`src/rtl/irq_sequencer_pkg.sv`:
```
// Shared definitions for the interrupt sequencer: register map, FSM states,
// spurious vector offset and a lowest-set-bit helper.
package irq_seq_pkg;

    localparam logic [2:0] REG_MASK    = 3'd0;
    localparam logic [2:0] REG_PENDING = 3'd1;
    localparam logic [2:0] REG_INSVC   = 3'd2;
    localparam logic [2:0] REG_EOI     = 3'd3;
    localparam logic [2:0] REG_VBASE   = 3'd4;

    localparam logic [7:0] SPUR_OFFSET = 8'd16;

    typedef enum logic [1:0] {
        IDLE   = 2'd0,
        ASSERT = 2'd1,
        ACK    = 2'd2
    } state_t;

    typedef struct packed {
        logic       found;
        logic [2:0] idx;
    } pick_t;

    // Index 0 is the highest priority, so the lowest set bit wins.
    function automatic pick_t lowest_set(input logic [7:0] v);
        pick_t p;
        p.found = 1'b0;
        p.idx   = 3'd0;
        for (int i = 7; i >= 0; i--) begin
            if (v[i]) begin
                p.found = 1'b1;
                p.idx   = 3'(i);
            end
        end
        return p;
    endfunction

endpackage

```
`src/rtl/irq_sequencer_if.sv`:
```
// Bus bundle between peripherals/CPU (master side) and the interrupt
// sequencer (slave side).
interface irq_sequencer_if #(
    parameter int NUM_IRQ = 8
);
    logic [NUM_IRQ-1:0] irq_n;
    logic               ack_n;
    logic               int_n;
    logic [7:0]         vec;
    logic               vec_valid;
    logic [2:0]         reg_addr;
    logic               reg_wr;
    logic               reg_rd;
    logic [7:0]         reg_wdata;
    logic [7:0]         reg_rdata;

    modport master (
        output irq_n, ack_n, reg_addr, reg_wr, reg_rd, reg_wdata,
        input  int_n, vec, vec_valid, reg_rdata
    );

    modport slave (
        input  irq_n, ack_n, reg_addr, reg_wr, reg_rd, reg_wdata,
        output int_n, vec, vec_valid, reg_rdata
    );
endinterface

```
`src/rtl/irq_sequencer_edge_sync.sv`:
```
// Per-bit 2-flop synchronizer followed by a falling-edge detector. All flops
// reset high so leaving reset never looks like a request.
module irq_edge_sync #(
    parameter int W = 8
) (
    input  logic         clk,
    input  logic         rst,
    input  logic [W-1:0] i_async_n,
    output logic [W-1:0] o_fall
);

    generate
        for (genvar gi = 0; gi < W; gi++) begin : g_bit
            logic r_meta;
            logic r_sync;
            logic r_prev;

            always_ff @(posedge clk) begin
                if (rst) begin
                    r_meta <= 1'b1;
                    r_sync <= 1'b1;
                    r_prev <= 1'b1;
                end else begin
                    r_meta <= i_async_n[gi];
                    r_sync <= r_meta;
                    r_prev <= r_sync;
                end
            end

            assign o_fall[gi] = r_prev & ~r_sync;
        end
    endgenerate

endmodule

```
`src/rtl/irq_sequencer.sv`:
```
// Priority interrupt sequencer: pending/in-service tracking, int_n/acknowledge
// FSM and register window. IRQ_SEQ_NESTING_EN enables priority nesting.
module irq_sequencer
    import irq_seq_pkg::*;
#(
    parameter int         NUM_IRQ   = 8,
    parameter logic [7:0] VBASE_RST = 8'h00
) (
    input  logic           clk,
    input  logic           rst,
    irq_sequencer_if.slave bus
);

    localparam logic [7:0] VALID_MASK = 8'((9'd1 << NUM_IRQ) - 9'd1);

    logic [NUM_IRQ-1:0] w_fall;
    logic [7:0]         w_fall8;

    state_t     r_state, w_state_next;
    logic       r_int_n, w_int_n_next;
    logic [7:0] r_vec, w_vec_next;
    logic       r_vec_valid, w_vec_valid_next;
    logic       w_take;

    logic [7:0] r_pending, w_pending_next;
    logic [7:0] r_insvc, w_insvc_next;
    logic [7:0] r_mask;
    logic [7:0] r_vbase;
    logic [7:0] r_rdata, w_rdata_next;

    pick_t      w_ins_low;
    pick_t      w_win;
    logic [7:0] w_elig;
    logic [7:0] w_cand;
    logic [7:0] w_win_bit;
    logic [7:0] w_eoi_bit;

    irq_edge_sync #(.W(NUM_IRQ)) u_edge_sync (
        .clk       (clk),
        .rst       (rst),
        .i_async_n (bus.irq_n),
        .o_fall    (w_fall)
    );

    assign w_fall8   = 8'(w_fall);
    assign w_ins_low = lowest_set(r_insvc);
    assign w_elig    = r_pending & ~r_mask;

`ifdef IRQ_SEQ_NESTING_EN
    // Only sources strictly above the highest-priority in-service one compete.
    assign w_cand = w_ins_low.found ? (w_elig & ((8'd1 << w_ins_low.idx) - 8'd1)) : w_elig;
`else
    assign w_cand = w_ins_low.found ? 8'h00 : w_elig;
`endif

    assign w_win     = lowest_set(w_cand);
    assign w_win_bit = 8'd1 << w_win.idx;
    assign w_eoi_bit = 8'd1 << w_ins_low.idx;

    always_comb begin
        w_state_next     = r_state;
        w_int_n_next     = r_int_n;
        w_vec_next       = r_vec;
        w_vec_valid_next = r_vec_valid;
        w_take           = 1'b0;
        case (r_state)
            IDLE: begin
                w_int_n_next     = 1'b1;
                w_vec_valid_next = 1'b0;
                if (w_win.found) begin
                    w_state_next = ASSERT;
                    w_int_n_next = 1'b0;
                end
            end
            ASSERT: begin
                w_int_n_next = 1'b0;
                if (!bus.ack_n) begin
                    w_state_next     = ACK;
                    w_int_n_next     = 1'b1;
                    w_vec_valid_next = 1'b1;
                    // Winner is re-evaluated here; it may have vanished since int_n fell.
                    if (w_win.found) begin
                        w_take     = 1'b1;
                        w_vec_next = r_vbase + {4'd0, w_win.idx, 1'b0};
                    end else begin
                        w_vec_next = r_vbase + SPUR_OFFSET;
                    end
                end
            end
            ACK: begin
                w_int_n_next     = 1'b1;
                w_vec_valid_next = 1'b1;
                if (bus.ack_n) begin
                    w_state_next     = IDLE;
                    w_vec_valid_next = 1'b0;
                end
            end
            default: begin
                w_state_next = IDLE;
            end
        endcase
    end

    always_ff @(posedge clk) begin
        if (rst) begin
            r_state     <= IDLE;
            r_int_n     <= 1'b1;
            r_vec       <= 8'h00;
            r_vec_valid <= 1'b0;
        end else begin
            r_state     <= w_state_next;
            r_int_n     <= w_int_n_next;
            r_vec       <= w_vec_next;
            r_vec_valid <= w_vec_valid_next;
        end
    end

    // Ordering encodes precedence: w1c < edge set < acknowledge clear.
    always_comb begin
        w_pending_next = r_pending;
        if (bus.reg_wr && (bus.reg_addr == REG_PENDING)) begin
            w_pending_next = w_pending_next & ~bus.reg_wdata;
        end
        w_pending_next = w_pending_next | w_fall8;
        if (w_take) begin
            w_pending_next = w_pending_next & ~w_win_bit;
        end
        w_pending_next = w_pending_next & VALID_MASK;

        w_insvc_next = r_insvc;
        if (bus.reg_wr && (bus.reg_addr == REG_EOI) && w_ins_low.found) begin
            w_insvc_next = w_insvc_next & ~w_eoi_bit;
        end
        if (w_take) begin
            w_insvc_next = w_insvc_next | w_win_bit;
        end
    end

    always_comb begin
        w_rdata_next = r_rdata;
        if (bus.reg_rd) begin
            case (bus.reg_addr)
                REG_MASK:    w_rdata_next = r_mask;
                REG_PENDING: w_rdata_next = r_pending;
                REG_INSVC:   w_rdata_next = r_insvc;
                REG_VBASE:   w_rdata_next = r_vbase;
                default:     w_rdata_next = 8'h00;
            endcase
        end
    end

    always_ff @(posedge clk) begin
        if (rst) begin
            r_pending <= 8'h00;
            r_insvc   <= 8'h00;
            r_mask    <= VALID_MASK;
            r_vbase   <= VBASE_RST;
            r_rdata   <= 8'h00;
        end else begin
            r_pending <= w_pending_next;
            r_insvc   <= w_insvc_next;
            r_rdata   <= w_rdata_next;
            if (bus.reg_wr && (bus.reg_addr == REG_MASK)) begin
                r_mask <= bus.reg_wdata & VALID_MASK;
            end
            if (bus.reg_wr && (bus.reg_addr == REG_VBASE)) begin
                r_vbase <= bus.reg_wdata;
            end
        end
    end

    assign bus.int_n     = r_int_n;
    assign bus.vec       = r_vec;
    assign bus.vec_valid = r_vec_valid;
    assign bus.reg_rdata = r_rdata;

endmodule

```
`src/flat_wrapper.sv`:
```
// flat-port wrapper written by rule: the top's interface ports become plain ports
module irq_sequencer_flat import irq_seq_pkg::*;
#(
    parameter int         NUM_IRQ   = 8,
    parameter logic [7:0] VBASE_RST = 8'h00
)
  (clk, rst, bus_irq_n, bus_ack_n, bus_reg_addr, bus_reg_wr, bus_reg_rd, bus_reg_wdata, bus_int_n, bus_vec, bus_vec_valid, bus_reg_rdata);
  irq_sequencer_if #(.NUM_IRQ(NUM_IRQ)) bus_i ();
  input  logic clk;
  input  logic rst;
  input wire logic [$bits(bus_i.irq_n)-1:0] bus_irq_n;
  input wire logic [$bits(bus_i.ack_n)-1:0] bus_ack_n;
  input wire logic [$bits(bus_i.reg_addr)-1:0] bus_reg_addr;
  input wire logic [$bits(bus_i.reg_wr)-1:0] bus_reg_wr;
  input wire logic [$bits(bus_i.reg_rd)-1:0] bus_reg_rd;
  input wire logic [$bits(bus_i.reg_wdata)-1:0] bus_reg_wdata;
  output wire logic [$bits(bus_i.int_n)-1:0] bus_int_n;
  output wire logic [$bits(bus_i.vec)-1:0] bus_vec;
  output wire logic [$bits(bus_i.vec_valid)-1:0] bus_vec_valid;
  output wire logic [$bits(bus_i.reg_rdata)-1:0] bus_reg_rdata;
  assign bus_i.irq_n = bus_irq_n;
  assign bus_i.ack_n = bus_ack_n;
  assign bus_i.reg_addr = bus_reg_addr;
  assign bus_i.reg_wr = bus_reg_wr;
  assign bus_i.reg_rd = bus_reg_rd;
  assign bus_i.reg_wdata = bus_reg_wdata;
  assign bus_int_n = bus_i.int_n;
  assign bus_vec = bus_i.vec;
  assign bus_vec_valid = bus_i.vec_valid;
  assign bus_reg_rdata = bus_i.reg_rdata;
  irq_sequencer #(.NUM_IRQ(NUM_IRQ), .VBASE_RST(VBASE_RST)) u_core (.clk(clk), .rst(rst), .bus(bus_i));
endmodule
```
`config.mk`:
```
export PLATFORM = ihp-sg13g2
export DESIGN_NAME = irq_sequencer_flat
export DESIGN_NICKNAME = d
export VERILOG_FILES = /design/src/rtl/irq_sequencer_pkg.sv /design/src/rtl/irq_sequencer_if.sv /design/src/rtl/irq_sequencer_edge_sync.sv /design/src/rtl/irq_sequencer.sv /design/src/flat_wrapper.sv
export SDC_FILE = /design/constraint.sdc
export NUM_CORES = 1
export LEC_CHECK = 0
export ABC_AREA = 1
export BUFFER_PORTS_ARGS = -buffer_cell sg13g2_buf_2
export CELL_PAD_IN_SITES_DETAIL_PLACEMENT = 1
export CELL_PAD_IN_SITES_GLOBAL_PLACEMENT = 1
export CORE_UTILIZATION = 46
export DETAILED_ROUTE_END_ITERATION = 10
export PLACE_DENSITY_LB_ADDON = 0.08
export SLEW_MARGIN = 10
export SYNTH_ARGS = -nofsm -noshare
export SYNTH_HDL_FRONTEND = slang
export SYNTH_SLANG_ARGS = --single-unit
```
`constraint.sdc`:
```
create_clock -name clk -period 2.3 [get_ports clk]
set_clock_uncertainty 0.2 [all_clocks]
set_input_delay 0.69 -clock clk [delete_from_list [all_inputs] [get_ports clk]]
set_output_delay 0.69 -clock clk [all_outputs]
set_load 0.02 [all_outputs]
```
# Word level (Yosys, flattened, before mapping)
# Cells that the tools add are included.
[totals]
ff_bits = 76
word_cells = 119
[op_classes]
add_sub_neg = 2
eq_ne = 9
shift = 2
muxes = 35
bitwise_logic = 27
reduce_logical = 11
[op_table]
columns = ["operator", "n"]
rows = [
  ["$mux 4", 16],
  ["$mux 8", 6],
  ["$and 8x8->8", 4],
  ["$not 8->8", 4],
  ["$pmux 8 s4", 1],
  ["$or 8x8->8", 2],
  ["$shl 1x3->8 const A", 2],
  ["$not 1->1", 9],
  ["$add 8x4->8", 1],
  ["$add 8x5->8 const B", 1],
  ["$and 1x1->1", 8],
  ["$eq 3x2->1 const B", 2],
  ["$mux 1", 6],
  ["$mux 2", 3],
  ["$pmux 1 s3", 2],
  ["$pmux 2 s3", 1],
  ["$logic_and 1x1->1", 5],
  ["$ne 2x2->1 const B", 2],
  ["$reduce_and 2->1", 2],
  ["$eq 3x1->1 const B", 1],
  ["$eq 3x3->1 const B", 1],
  ["$logic_not 3->1", 1],
  ["$reduce_and 3->1", 1],
  ["$reduce_bool 3->1", 1],
  ["other kinds (4)", 4],
]

# Logic depth before layout (Yosys ltp)
# Gate-level depths: netlist of run 1.
[depth]
ltp_word = 21
depth_mapped = 18

# By module
# Synthesis of run 1 repeated with hierarchy kept, for this count alone.
[unflattened]
cells_unflattened = 459
area_unflattened_um2 = 6920.1
[modules_own_cells]
columns = ["mod", "n_inst", "cells_per_inst", "area_each_um2"]
rows = [
  ["irq_sequencer", 1, 367, 5149.3],
  ["irq_edge_sync", 1, 92, 1770.9],
]

# Least setup slack after synthesis of run 1
# Ideal clock, no wire load.
[synth_path]
path_kind = "input -> register"
from = "in bus_ack_n"
to = "reg u_core.r_insvc[2]"
t_arrival_ns = 1.447
setup_slack_ns = 0.526
path_stages = 6
n_path_buf = 0
cell_sequence = "nor3_1 > inv_1 > nor2_1 > nor2b_1 > inv_1 > a21oi_1"
[synth_via]
elab_chain_len = 3
[synth_lines]
columns = ["item", "line_no", "rtl"]
rows = [
  ["start, declared", "flat_wrapper.sv:12", "input wire logic [$bits(bus_i.ack_n)-1:0] bus_ack_n;"],
  ["$mux 1", "irq_sequencer.sv:77", "if (!bus.ack_n) begin"],
  ["$mux 1", "irq_sequencer.sv:66", "case (r_state)"],
  ["$mux 8", "irq_sequencer.sv:134", "if (w_take) begin"],
  ["end signal, assigned", "irq_sequencer.sv:161", "r_insvc <= w_insvc_next;"],
  ["end, declared", "irq_sequencer.sv:26", "logic [7:0] r_insvc, w_insvc_next;"],
]
# Every way passes these cells.
# A chain may end at the register's enable or synchronous reset.

# Worst setup path in the final report of run 1
[layout_path]
from = "reg u_core.r_insvc[2]"
to = "reg u_core.r_vec[7], in the netlist u_core.bus.vec[7]"
[layout_via]
elab_chain_len = 14
[layout_lines]
columns = ["item", "line_no", "rtl"]
rows = [
  ["$mux 4 (*) (3 in series)", "irq_sequencer_pkg.sv:30", "if (v[i]) begin"],
  ["$mux 8 (*)", "irq_sequencer.sv:53", "assign w_cand = w_ins_low.found ? 8'h00 : w_elig;"],
  ["$mux 4 (7 in series)", "irq_sequencer_pkg.sv:30", ""],
  ["$mux 4 (*)", "irq_sequencer_pkg.sv:30", ""],
  ["$add 8x4->8", "irq_sequencer.sv:84", "w_vec_next = r_vbase + {4'd0, w_win.idx, 1'b0};"],
  ["$mux 8 (*)", "irq_sequencer.sv:82", "if (w_win.found) begin"],
  ["end signal, assigned", "irq_sequencer.sv:113", "r_vec <= w_vec_next;"],
  ["end, declared", "irq_sequencer.sv:21", "logic [7:0] r_vec, w_vec_next;"],
]
# Mark *: on every way between the ends. The rest lies on a longest branch, timed or not.

==> impl_metrics.ini, run 1 <==
[critical_path]
critPathKind = register to register
timing.rr.end = u_core.bus.vec[7]
r2r_cells = 16
cp_top_family = simple AND/OR/NAND/NOR gates
regToRegStartpoint = u_core.r_insvc[2]
cp_num_buf_inv = 1
rrSetupSlack_ns = 0.33
crit_fanout = 8
startpoint_type = register
cpPeakStageDelay_ns = 0.22
cpMaxStageDelayCell = dfrbpq_1
endpoint_kind = register
path_cells = nor2_2 > nand2_2 > nor2_2 > buf_1 > o21ai_1 > nand2_1 > xnor2_1 > nand3_1 > nand2_2 > nand2_2 > nand2_2 > nand2_2 > nor2_2 > nand3_1 > nor2b_1 > nor2b_2
critPathMostFrequentCell = nand2_2
required_ns = 2.32
worstPathArrival_ns = 1.99

[drt]
highest_layer = Metal5
drtPass1Iterations = 4
routedWlPerCell_um = 24.9
wl_metal4_um = 481
remaining_drc_errors = 0
dr_wl_metal3_um = 6150
drtAntennaViolNets = 0
via_per_inst = 5.55
drt_iter0_markers = 151
vias = 3258
wl_um = 14600
wl_metal2_um = 7930

[hold_path]
hp-start = u_core.u_edge_sync.g_bit[5].r_meta
holdPathStages = 1
worstHoldEndpoint = u_core.u_edge_sync.g_bit[5].r_sync
hold_class = register to register

[clock_tree]
cts_sinks = 76
clkLatencyLatePin_ns = 0.34
htree_num_levels = 4
cts_setup_buffers = 0
cts_hold_buffers = 0
cts-root-buf = buf_4
numCtsBuffers = 17
cts_buffer_depth = 2
cts_tree = done
path_clk_slew_ns = 0.04
cts_resized = 0

[power]
power.density_mw_per_mm2 = 348
p_leak_nw = 354
ir_drop_uv = 4650

[floorplan]
die_w_um = 156
io_pins = 42
rows = 31
floorplan.initialDensity_pct = 47.8
die_h_um = 156
dieArea_mm2 = 0.0245
nWellTaps = 0
core-area_mm2 = 0.0142

[final_layout]
area_delta_synth_final_pct = 20.2
diodes = 0
drive_above_1_share_pct = 12.3
nets = 609
final_cell_mix = 76 x dfrbpq_1, 76 x tiehi, 65 x inv_1
final_area_mm2 = 0.00815
utilization_pct = 57.5

[outcome]
violations = fanout limit
status = finished with violations

[sta]
finalHoldViolations = 0
min_period_ns = 1.97
relSlewSlack_pct = 84.2
fmax_mhz = 508
timing.setup.tns_ns = 0
rsz0062_at_grt = false
drv_fanout = 1
period_share_pct = 85.5
final-max-slew-violation-count = 0
setup_viol = 0
worst_pin_slew_ns = 0.395

[yosys]
synth.avg_cell_area_um2 = 15.3
ys_warn_count = 1
yosysTopAreaCell = dfrbpq_1
netlist_top_cells_area = dfrbpq_1 55%, a21oi_1 6.7%, o21ai_1 6.2%
synth_top_area_share_pct = 54.9
ys_ff_latch = 76
synth.distinct_cells = 27
synth_area_mm2 = 0.00678
yosysSeqAreaShare_pct = 54.9
syn_inst = 442

[placed_design]
hpwl_um = 11900
io_buffers = 41
gp_congestion = 0.494
placedInstanceArea_mm2 = 0.00774

[flow_run]
maxCapViolations = 0

[grt]
grt_antenna_before_repair = 0
track_usage_pct = 8.54
grt_first_pass_wirelength_um = 23100
grt_max_degree = 17
grt_pass1_vias = 3411
grt_overflow = 0
## layout make-up
type                       count  area [um2]
clock buffer                  17         392
clock inverter                 4        21.8
fill                        1004        6020
inverter                      62         339
multi-input combinational    289        2590
sequential                    76        3720
tie                           76         552
timing repair buffer          63         532
## Yosys cell counts
cell type / count
nand2b_1: 25
a21o_1: 5
nor2b_1: 8
nor2b_2: 1
buf_8: 1
and3_1: 1
a21oi_2: 1
a21oi_1: 50
nand2_1: 49
inv_1: 61
inv_2: 1
a22oi_1: 10
and2_1: 2
nor2_1: 44
nor2_2: 5
nor3_1: 8
dfrbpq_1: 76
xnor2_1: 7
a221oi_1: 5
o21ai_1: 46
nor4_1: 2
or2_1: 1
nand2_2: 6
nand4_1: 2
nand3_1: 11
tiehi: 1
buf_1: 13
## stage by stage
| stage | cells | hold slack (ns) | worst slack, ns | power, mW |
|---|---|---|---|---|
| floorplan | 517 | 0.0526 | 0.526 | 1.90 |
| global placement | 566 | 0.0553 | 0.275 | 1.95 |
| detailed placement | 566 | 0.0579 | 0.261 | 1.96 |
| CTS | 587 | 0.0661 | 0.314 | 2.86 |
| global route | 587 | 0.0760 | 0.127 | 2.93 |
| finish | 587 | 0.0672 | 0.333 | 2.83 |
## power breakdown
| part | switching (mW) | internal, mW |
|---|---|---|
| combinational | 0.0956 | 0.0515 |
| clock | 0.363 | 0.529 |
| sequential | 0.0172 | 1.78 |
## routing by layer
layer   vias up  track usage [%]
Metal1     1719                -
Metal3       79             12.7
Metal5        -                0
Metal2     1457             22.5
Metal4        3                0
## registers in the layout, indices dropped and copies added (netlist names)
| name | count |
|---|---|
| u_core.bus.vec | 8 |
| u_core.bus.vec_valid | 1 |
| u_core.r_state | 2 |
| u_core.bus.int_n | 1 |
| u_core.r_mask | 8 |
| u_core.bus.reg_rdata | 8 |
| u_core.r_insvc | 8 |
| u_core.u_edge_sync.g_bit.r_meta | 8 |
| u_core.u_edge_sync.g_bit.r_sync | 8 |
| u_core.r_vbase | 8 |
| u_core.u_edge_sync.g_bit.r_prev | 8 |
| u_core.r_pending | 8 |
## how the worst max path moves through the flow
stage | start | end | slack, ns | depth (start not counted)
CTS | u_core.r_insvc[2] | u_core.bus.vec[7] | 0.31 | 16
floorplan | bus_ack_n | u_core.r_insvc[2] | 0.53 | 6
global route | u_core.r_insvc[6] | u_core.bus.vec[7] | 0.13 | 16
detailed placement | bus_reg_addr[0] | u_core.r_pending[1] | 0.26 | 8
global placement | bus_reg_addr[0] | u_core.r_pending[1] | 0.28 | 8
finish | u_core.r_insvc[2] | u_core.bus.vec[7] | 0.33 | 16
## kinds of logic after synthesis
kind of cell | count (synthesis) | share of synthesized area [%]
buf+inv | 76 | 6.74
flops | 76 | 54.9
compound gates | 117 | 16.7
simple gates | 165 | 20.1
xor+xnor | 7 | 1.50
other cells | 1 | 0.107
(Power assumes the default switching activity.)
==> inputs of run 2 (changes only) <==
--- a/config.mk
+++ b/config.mk
@@ -5,13 +5,13 @@
 export SDC_FILE = /design/constraint.sdc
 export NUM_CORES = 1
 export LEC_CHECK = 0
-export ABC_AREA = 1
 export BUFFER_PORTS_ARGS = -buffer_cell sg13g2_buf_2
 export CELL_PAD_IN_SITES_DETAIL_PLACEMENT = 1
 export CELL_PAD_IN_SITES_GLOBAL_PLACEMENT = 1
-export CORE_UTILIZATION = 46
+export CORE_UTILIZATION = 47
 export DETAILED_ROUTE_END_ITERATION = 10
 export PLACE_DENSITY_LB_ADDON = 0.08
+export RECOVER_POWER = 25
 export SLEW_MARGIN = 10
 export SYNTH_ARGS = -nofsm -noshare
 export SYNTH_HDL_FRONTEND = slang
==> impl_metrics.ini, run 2 <==
[clock_tree]
cts_sinks = 76
cts_buffer_depth = 2
cts_tree = done
numCtsBuffers = 17
cts-root-buf = buf_4
cts_resized = 0
htree_num_levels = 4
path_clk_slew_ns = 0.03
clkLatencyLatePin_ns = 0.33
cts_setup_buffers = 0
cts_hold_buffers = 0

[sta]
relSlewSlack_pct = 84.6
final-max-slew-violation-count = 0
timing.setup.tns_ns = 0
worst_pin_slew_ns = 0.387
rsz0062_at_grt = false
finalHoldViolations = 0
min_period_ns = 2.07
period_share_pct = 90.1
setup_viol = 0
setup_slack_ns = 0.229
hold_ws_ns = 0.0845
fmax_mhz = 483
drv_fanout = 1

[critical_path]
path_cells = or4_1 > nor4_2 > nand3b_1 > a221oi_1 > o21ai_1 > nor3_1 > xnor2_1 > a21oi_1
worstPathArrival_ns = 2.08
cp_top_family = simple AND/OR/NAND/NOR gates
startpoint_type = register
cp_num_buf_inv = 0
cpPeakStageDelay_ns = 0.29
endpoint_kind = register
crit_fanout = 5
required_ns = 2.31
cpMaxStageDelayCell = a221oi_1
critPathKind = register to register

[yosys]
yosysSeqAreaShare_pct = 55.5
synth.avg_cell_area_um2 = 16.3
ys_warn_count = 1
yosysTopAreaCell = dfrbpq_1
synth_area_mm2 = 0.00671
ys_ff_latch = 76
synth_top_area_share_pct = 55.5
syn_inst = 411
yosysMostFrequentCell = dfrbpq_1
ys_top_cells_by_count = 76 x dfrbpq_1, 61 x nand2_1, 43 x nor2_1
netlist_top_cells_area = dfrbpq_1 56%, nand2_1 6.6%, a21oi_1 5.5%
ys.flop_type = dfrbpq_1
synth.distinct_cells = 26

[drt]
routedWlPerCell_um = 25.6
via_per_inst = 5.70
wl_metal4_um = 454
wl_metal2_um = 7460
drtPass1Iterations = 4
drt_iter0_markers = 143
wl_um = 14100
remaining_drc_errors = 0
vias = 3144
drtAntennaViolNets = 0
dr_wl_metal3_um = 6200

[floorplan]
nWellTaps = 0
dieArea_mm2 = 0.0239
die_h_um = 154
io_pins = 42
rows = 31
floorplan.initialDensity_pct = 48.1
core-area_mm2 = 0.0139
die_w_um = 154

[outcome]
violations = fanout limit
status = finished with violations

[final_layout]
diodes = 0
area_delta_synth_final_pct = 20.2
final_area_mm2 = 0.00807
utilization_pct = 57.8
final_cell_mix = 76 x dfrbpq_1, 76 x tiehi, 61 x nand2_1
drive_above_1_share_pct = 10.7
nets = 574
fill_cells = 968

[grt]
grt_max_degree = 17
track_usage_pct = 8.49
grt_first_pass_wirelength_um = 22700
grt_overflow = 0
grt_pass1_vias = 3423
grt_antenna_before_repair = 0

[placed_design]
hpwl_um = 11000
io_buffers = 41
gp_congestion = 0.498
pre_cts_slack_ns = 0.104
placedInstanceArea_mm2 = 0.00765

[power]
power.density_mw_per_mm2 = 350
p_leak_nw = 348
ir_drop_uv = 3470

[flow_run]
maxCapViolations = 0

[hold_path]
hold_class = register to register
run 2: changes by cell type in the layout (fill, tap and decap cells not counted), moves of 4 or more:
cell      change
mux2_1        +5
nor2_2        -5
or2_1        +23
inv_1        -46
nand2b_1      -9
a21oi_1       -9
nand2_2       -6
a22oi_1       +4
nand3_1       -6
o21ai_1       -8
nand2_1      +12
and2_1        +6
run 2: layer usage:
metal / up-vias / GRT usage [%] / part of all wire, %
Metal1: 1660 / - / -
Metal5: - / 0 / 0
Metal2: 1420 / 20.9 / 53
Metal4: 0 / 0.575 / 3.2
Metal3: 64 / 13.4 / 44
run 2: kinds of logic after synthesis:
kind of cell / count (synthesis) / synth area share [%]
and+or+nand+nor: 183 / 22.7
AOI/OAI and AO/OA: 104 / 15.2
DFF: 76 / 55.5
buffers and inverters: 33 / 3.16
xor gates and xnor gates: 9 / 1.95
muxes: 5 / 1.35
other: 1 / 0.108
run 2: power breakdown:
group	internal, mW	total (mW)	switching [mW]
sequential	1.77	1.79	0.0171
combinational	0.0522	0.140	0.0875
clock	0.529	0.897	0.367
run 2: path summary, 6_finish.rpt:
check	from	to	slack, ns	cells past startpoint
min	u_core.u_edge_sync.g_bit[4].r_meta	u_core.u_edge_sync.g_bit[4].r_sync	0.08	1
max reg2reg	u_core.r_insvc[5]	u_core.bus.vec[5]	0.23	8
min reg2reg	u_core.u_edge_sync.g_bit[4].r_meta	u_core.u_edge_sync.g_bit[4].r_sync	0.08	1
max	u_core.r_insvc[5]	u_core.bus.vec[5]	0.23	8
run 2: cell type report:
| cell class | count | area [um2] | area share (%) |
|---|---|---|---|
| inverters | 15 | 81.6 | 1.01 |
| clock buffers | 17 | 392 | 4.86 |
| repair buffers | 63 | 530 | 6.57 |
| flip-flops and latches | 76 | 3720 | 46.2 |
| multi-input cells | 301 | 2770 | 34.3 |
| clock inverters | 4 | 21.8 | 0.270 |
| tie cells | 76 | 552 | 6.84 |
run 2: worst reg2reg max path: stages, from the launching register on:
cell	delay [ns]
dfrbpq_1	0.22
or4_1	0.28
nor4_2	0.22
nand3b_1	0.13
a221oi_1	0.29
o21ai_1	0.24
nor3_1	0.17
xnor2_1	0.12
a21oi_1	0.08
run 2: metrics by stage:
step | power, mW | instances
detailed placement | 1.94 | 531
global placement | 1.94 | 531
global route | 2.92 | 552
floorplan | 1.88 | 486
CTS | 2.84 | 552
finish | 2.82 | 552
==> inputs of run 3 (changes only) <==
--- a/config.mk
+++ b/config.mk
@@ -8,7 +8,9 @@
 export BUFFER_PORTS_ARGS = -buffer_cell sg13g2_buf_2
 export CELL_PAD_IN_SITES_DETAIL_PLACEMENT = 1
 export CELL_PAD_IN_SITES_GLOBAL_PLACEMENT = 1
+export CORE_MARGIN = 20
 export CORE_UTILIZATION = 47
+export CTS_CLUSTER_SIZE = 5
 export DETAILED_ROUTE_END_ITERATION = 10
 export PLACE_DENSITY_LB_ADDON = 0.08
 export RECOVER_POWER = 25
==> constraint.sdc (replaced) <==
create_clock -name clk -period 2.3 [get_ports clk]
set_clock_uncertainty 0.2 [all_clocks]
set_input_delay 0.115 -clock clk [delete_from_list [all_inputs] [get_ports clk]]
set_output_delay 0.115 -clock clk [all_outputs]
set_load 0.02 [all_outputs]
==> impl_metrics.ini, run 3 (synthesis results as in run 2) <==
[outcome]
status = finished with violations
violations = hold timing, fanout limit

[critical_path]
r2r_cells = 8
critPathKind = primary input to register
endpoint_kind = register
startpoint_type = primary input
worstPathArrival_ns = 2.04
critical_path.startpoint = bus_reg_addr[1]
crit_fanout = 8
required_ns = 2.31
regToRegStartpoint = u_core.r_insvc[2]

[hold_path]
hold_class = primary input to register
hp-start = bus_reg_wr
holdPathStages = 4

[power]
ir_drop_uv = 3670
power.density_mw_per_mm2 = 331
total_power_mw = 2.83
p_leak_nw = 295

[sta]
fmax_mhz = 493
setup_viol = 0
setup_slack_ns = 0.272
worst_pin_slew_ns = 0.396
finalHoldViolations = 1
hold_ws_ns = -0.00559
final-max-slew-violation-count = 0
drv_fanout = 1
timing.setup.tns_ns = 0
period_share_pct = 88.2
min_period_ns = 2.03
rsz0062_at_grt = false
relSlewSlack_pct = 84.2

[placed_design]
gp_congestion = 0.521
placedInstanceArea_mm2 = 0.00764
pre_cts_slack_ns = 0.230
io_buffers = 41
hpwl_um = 11200
placed_cells = 529

[drt]
remaining_drc_errors = 0
drtPass1Iterations = 4
vias = 3298
routedWlPerCell_um = 25.9
wl_um = 15100
drt_iter0_markers = 175
via_per_inst = 5.66
drtAntennaViolNets = 0

[floorplan]
rows = 30
die_w_um = 159
dieArea_mm2 = 0.0254
floorplan.initialDensity_pct = 49.7
io_pins = 42
die_h_um = 159
nWellTaps = 0
core-area_mm2 = 0.0135

[grt]
grt_max_degree = 17
metal4_usage_pct = 0
metal2_usage_pct = 22.0
grt_first_pass_wirelength_um = 24200
grt_pass1_vias = 3494
grtUsagemetal3_pct = 12.6
grt_antenna_before_repair = 0
top_usage_layer = Metal2
grt_overflow = 0
track_usage_pct = 8.37

[final_layout]
area_delta_synth_final_pct = 27.5
nets = 605
diodes = 0
final_area_mm2 = 0.00855
utilization_pct = 63.3
fill_cells = 908
final_cell_mix = 76 x dfrbpq_1, 76 x tiehi, 61 x nand2_1
drive_above_1_share_pct = 7.38
final_cells = 583

[clock_tree]
cts_tree = done
clkLatencyLatePin_ns = 0.33
numCtsBuffers = 17
htree_num_levels = 4
cts_sinks = 76
cts_buffer_depth = 2
cts-root-buf = buf_4
path_clk_slew_ns = 0.03

[flow_run]
maxCapViolations = 0
## run 3: changes by cell type in the layout (fill, tap and decap cells not counted), sizes merged
cell         before  now
buf              80   79
dlygate4sd3       0   32
## run 3: metal layers
| metal | routed length, um | part of all wire [%] |
|---|---|---|
| Metal5 | 0 | 0 |
| Metal3 | 6420 | 42 |
| Metal4 | 700 | 4.6 |
| Metal2 | 7990 | 53 |
## run 3: worst paths after layout
check	slack, ns	end
max	0.27	u_core.r_vbase[1]
min	-0.006	u_core.r_vbase[6]
max reg2reg	0.29	u_core.bus.vec[5]
min reg2reg	0.08	u_core.u_edge_sync.g_bit[2].r_sync
## run 3: repair_timing
item                                    4_1_cts  5_1_grt
endpoints found under the setup margin        0        1
setup buffers                                 0        1
gates resized for setup                       0        0
hold buffers                                 32        0
hold endpoints to repair                     50        0
## run 3: power breakdown
group	internal (mW)	switching [mW]	total, mW
Combinational	0.0728	0.0943	0.167
Clock	0.528	0.349	0.877
Sequential	1.77	0.0171	1.79
## run 3: worst max-delay path, cell delays in order
cell           delay (ns)
dlygate4sd3_1        0.36
buf_2                0.11
nor2_1               0.12
and2_1               0.15
and2_1               0.21
nand2_1              0.10
dlygate4sd3_1        0.40
a21oi_1              0.08
dlygate4sd3_1        0.39
## run 3: final cells by class
type	instances	area, um2	area share (%)
flip-flops and latches	76	3720	43.5
multi-input cells	301	2770	32.3
repair buffers	94	1020	11.9
tie cells	76	552	6.45
clock buffers	17	392	4.58
inverters	15	81.6	0.955
clock inverters	4	21.8	0.255
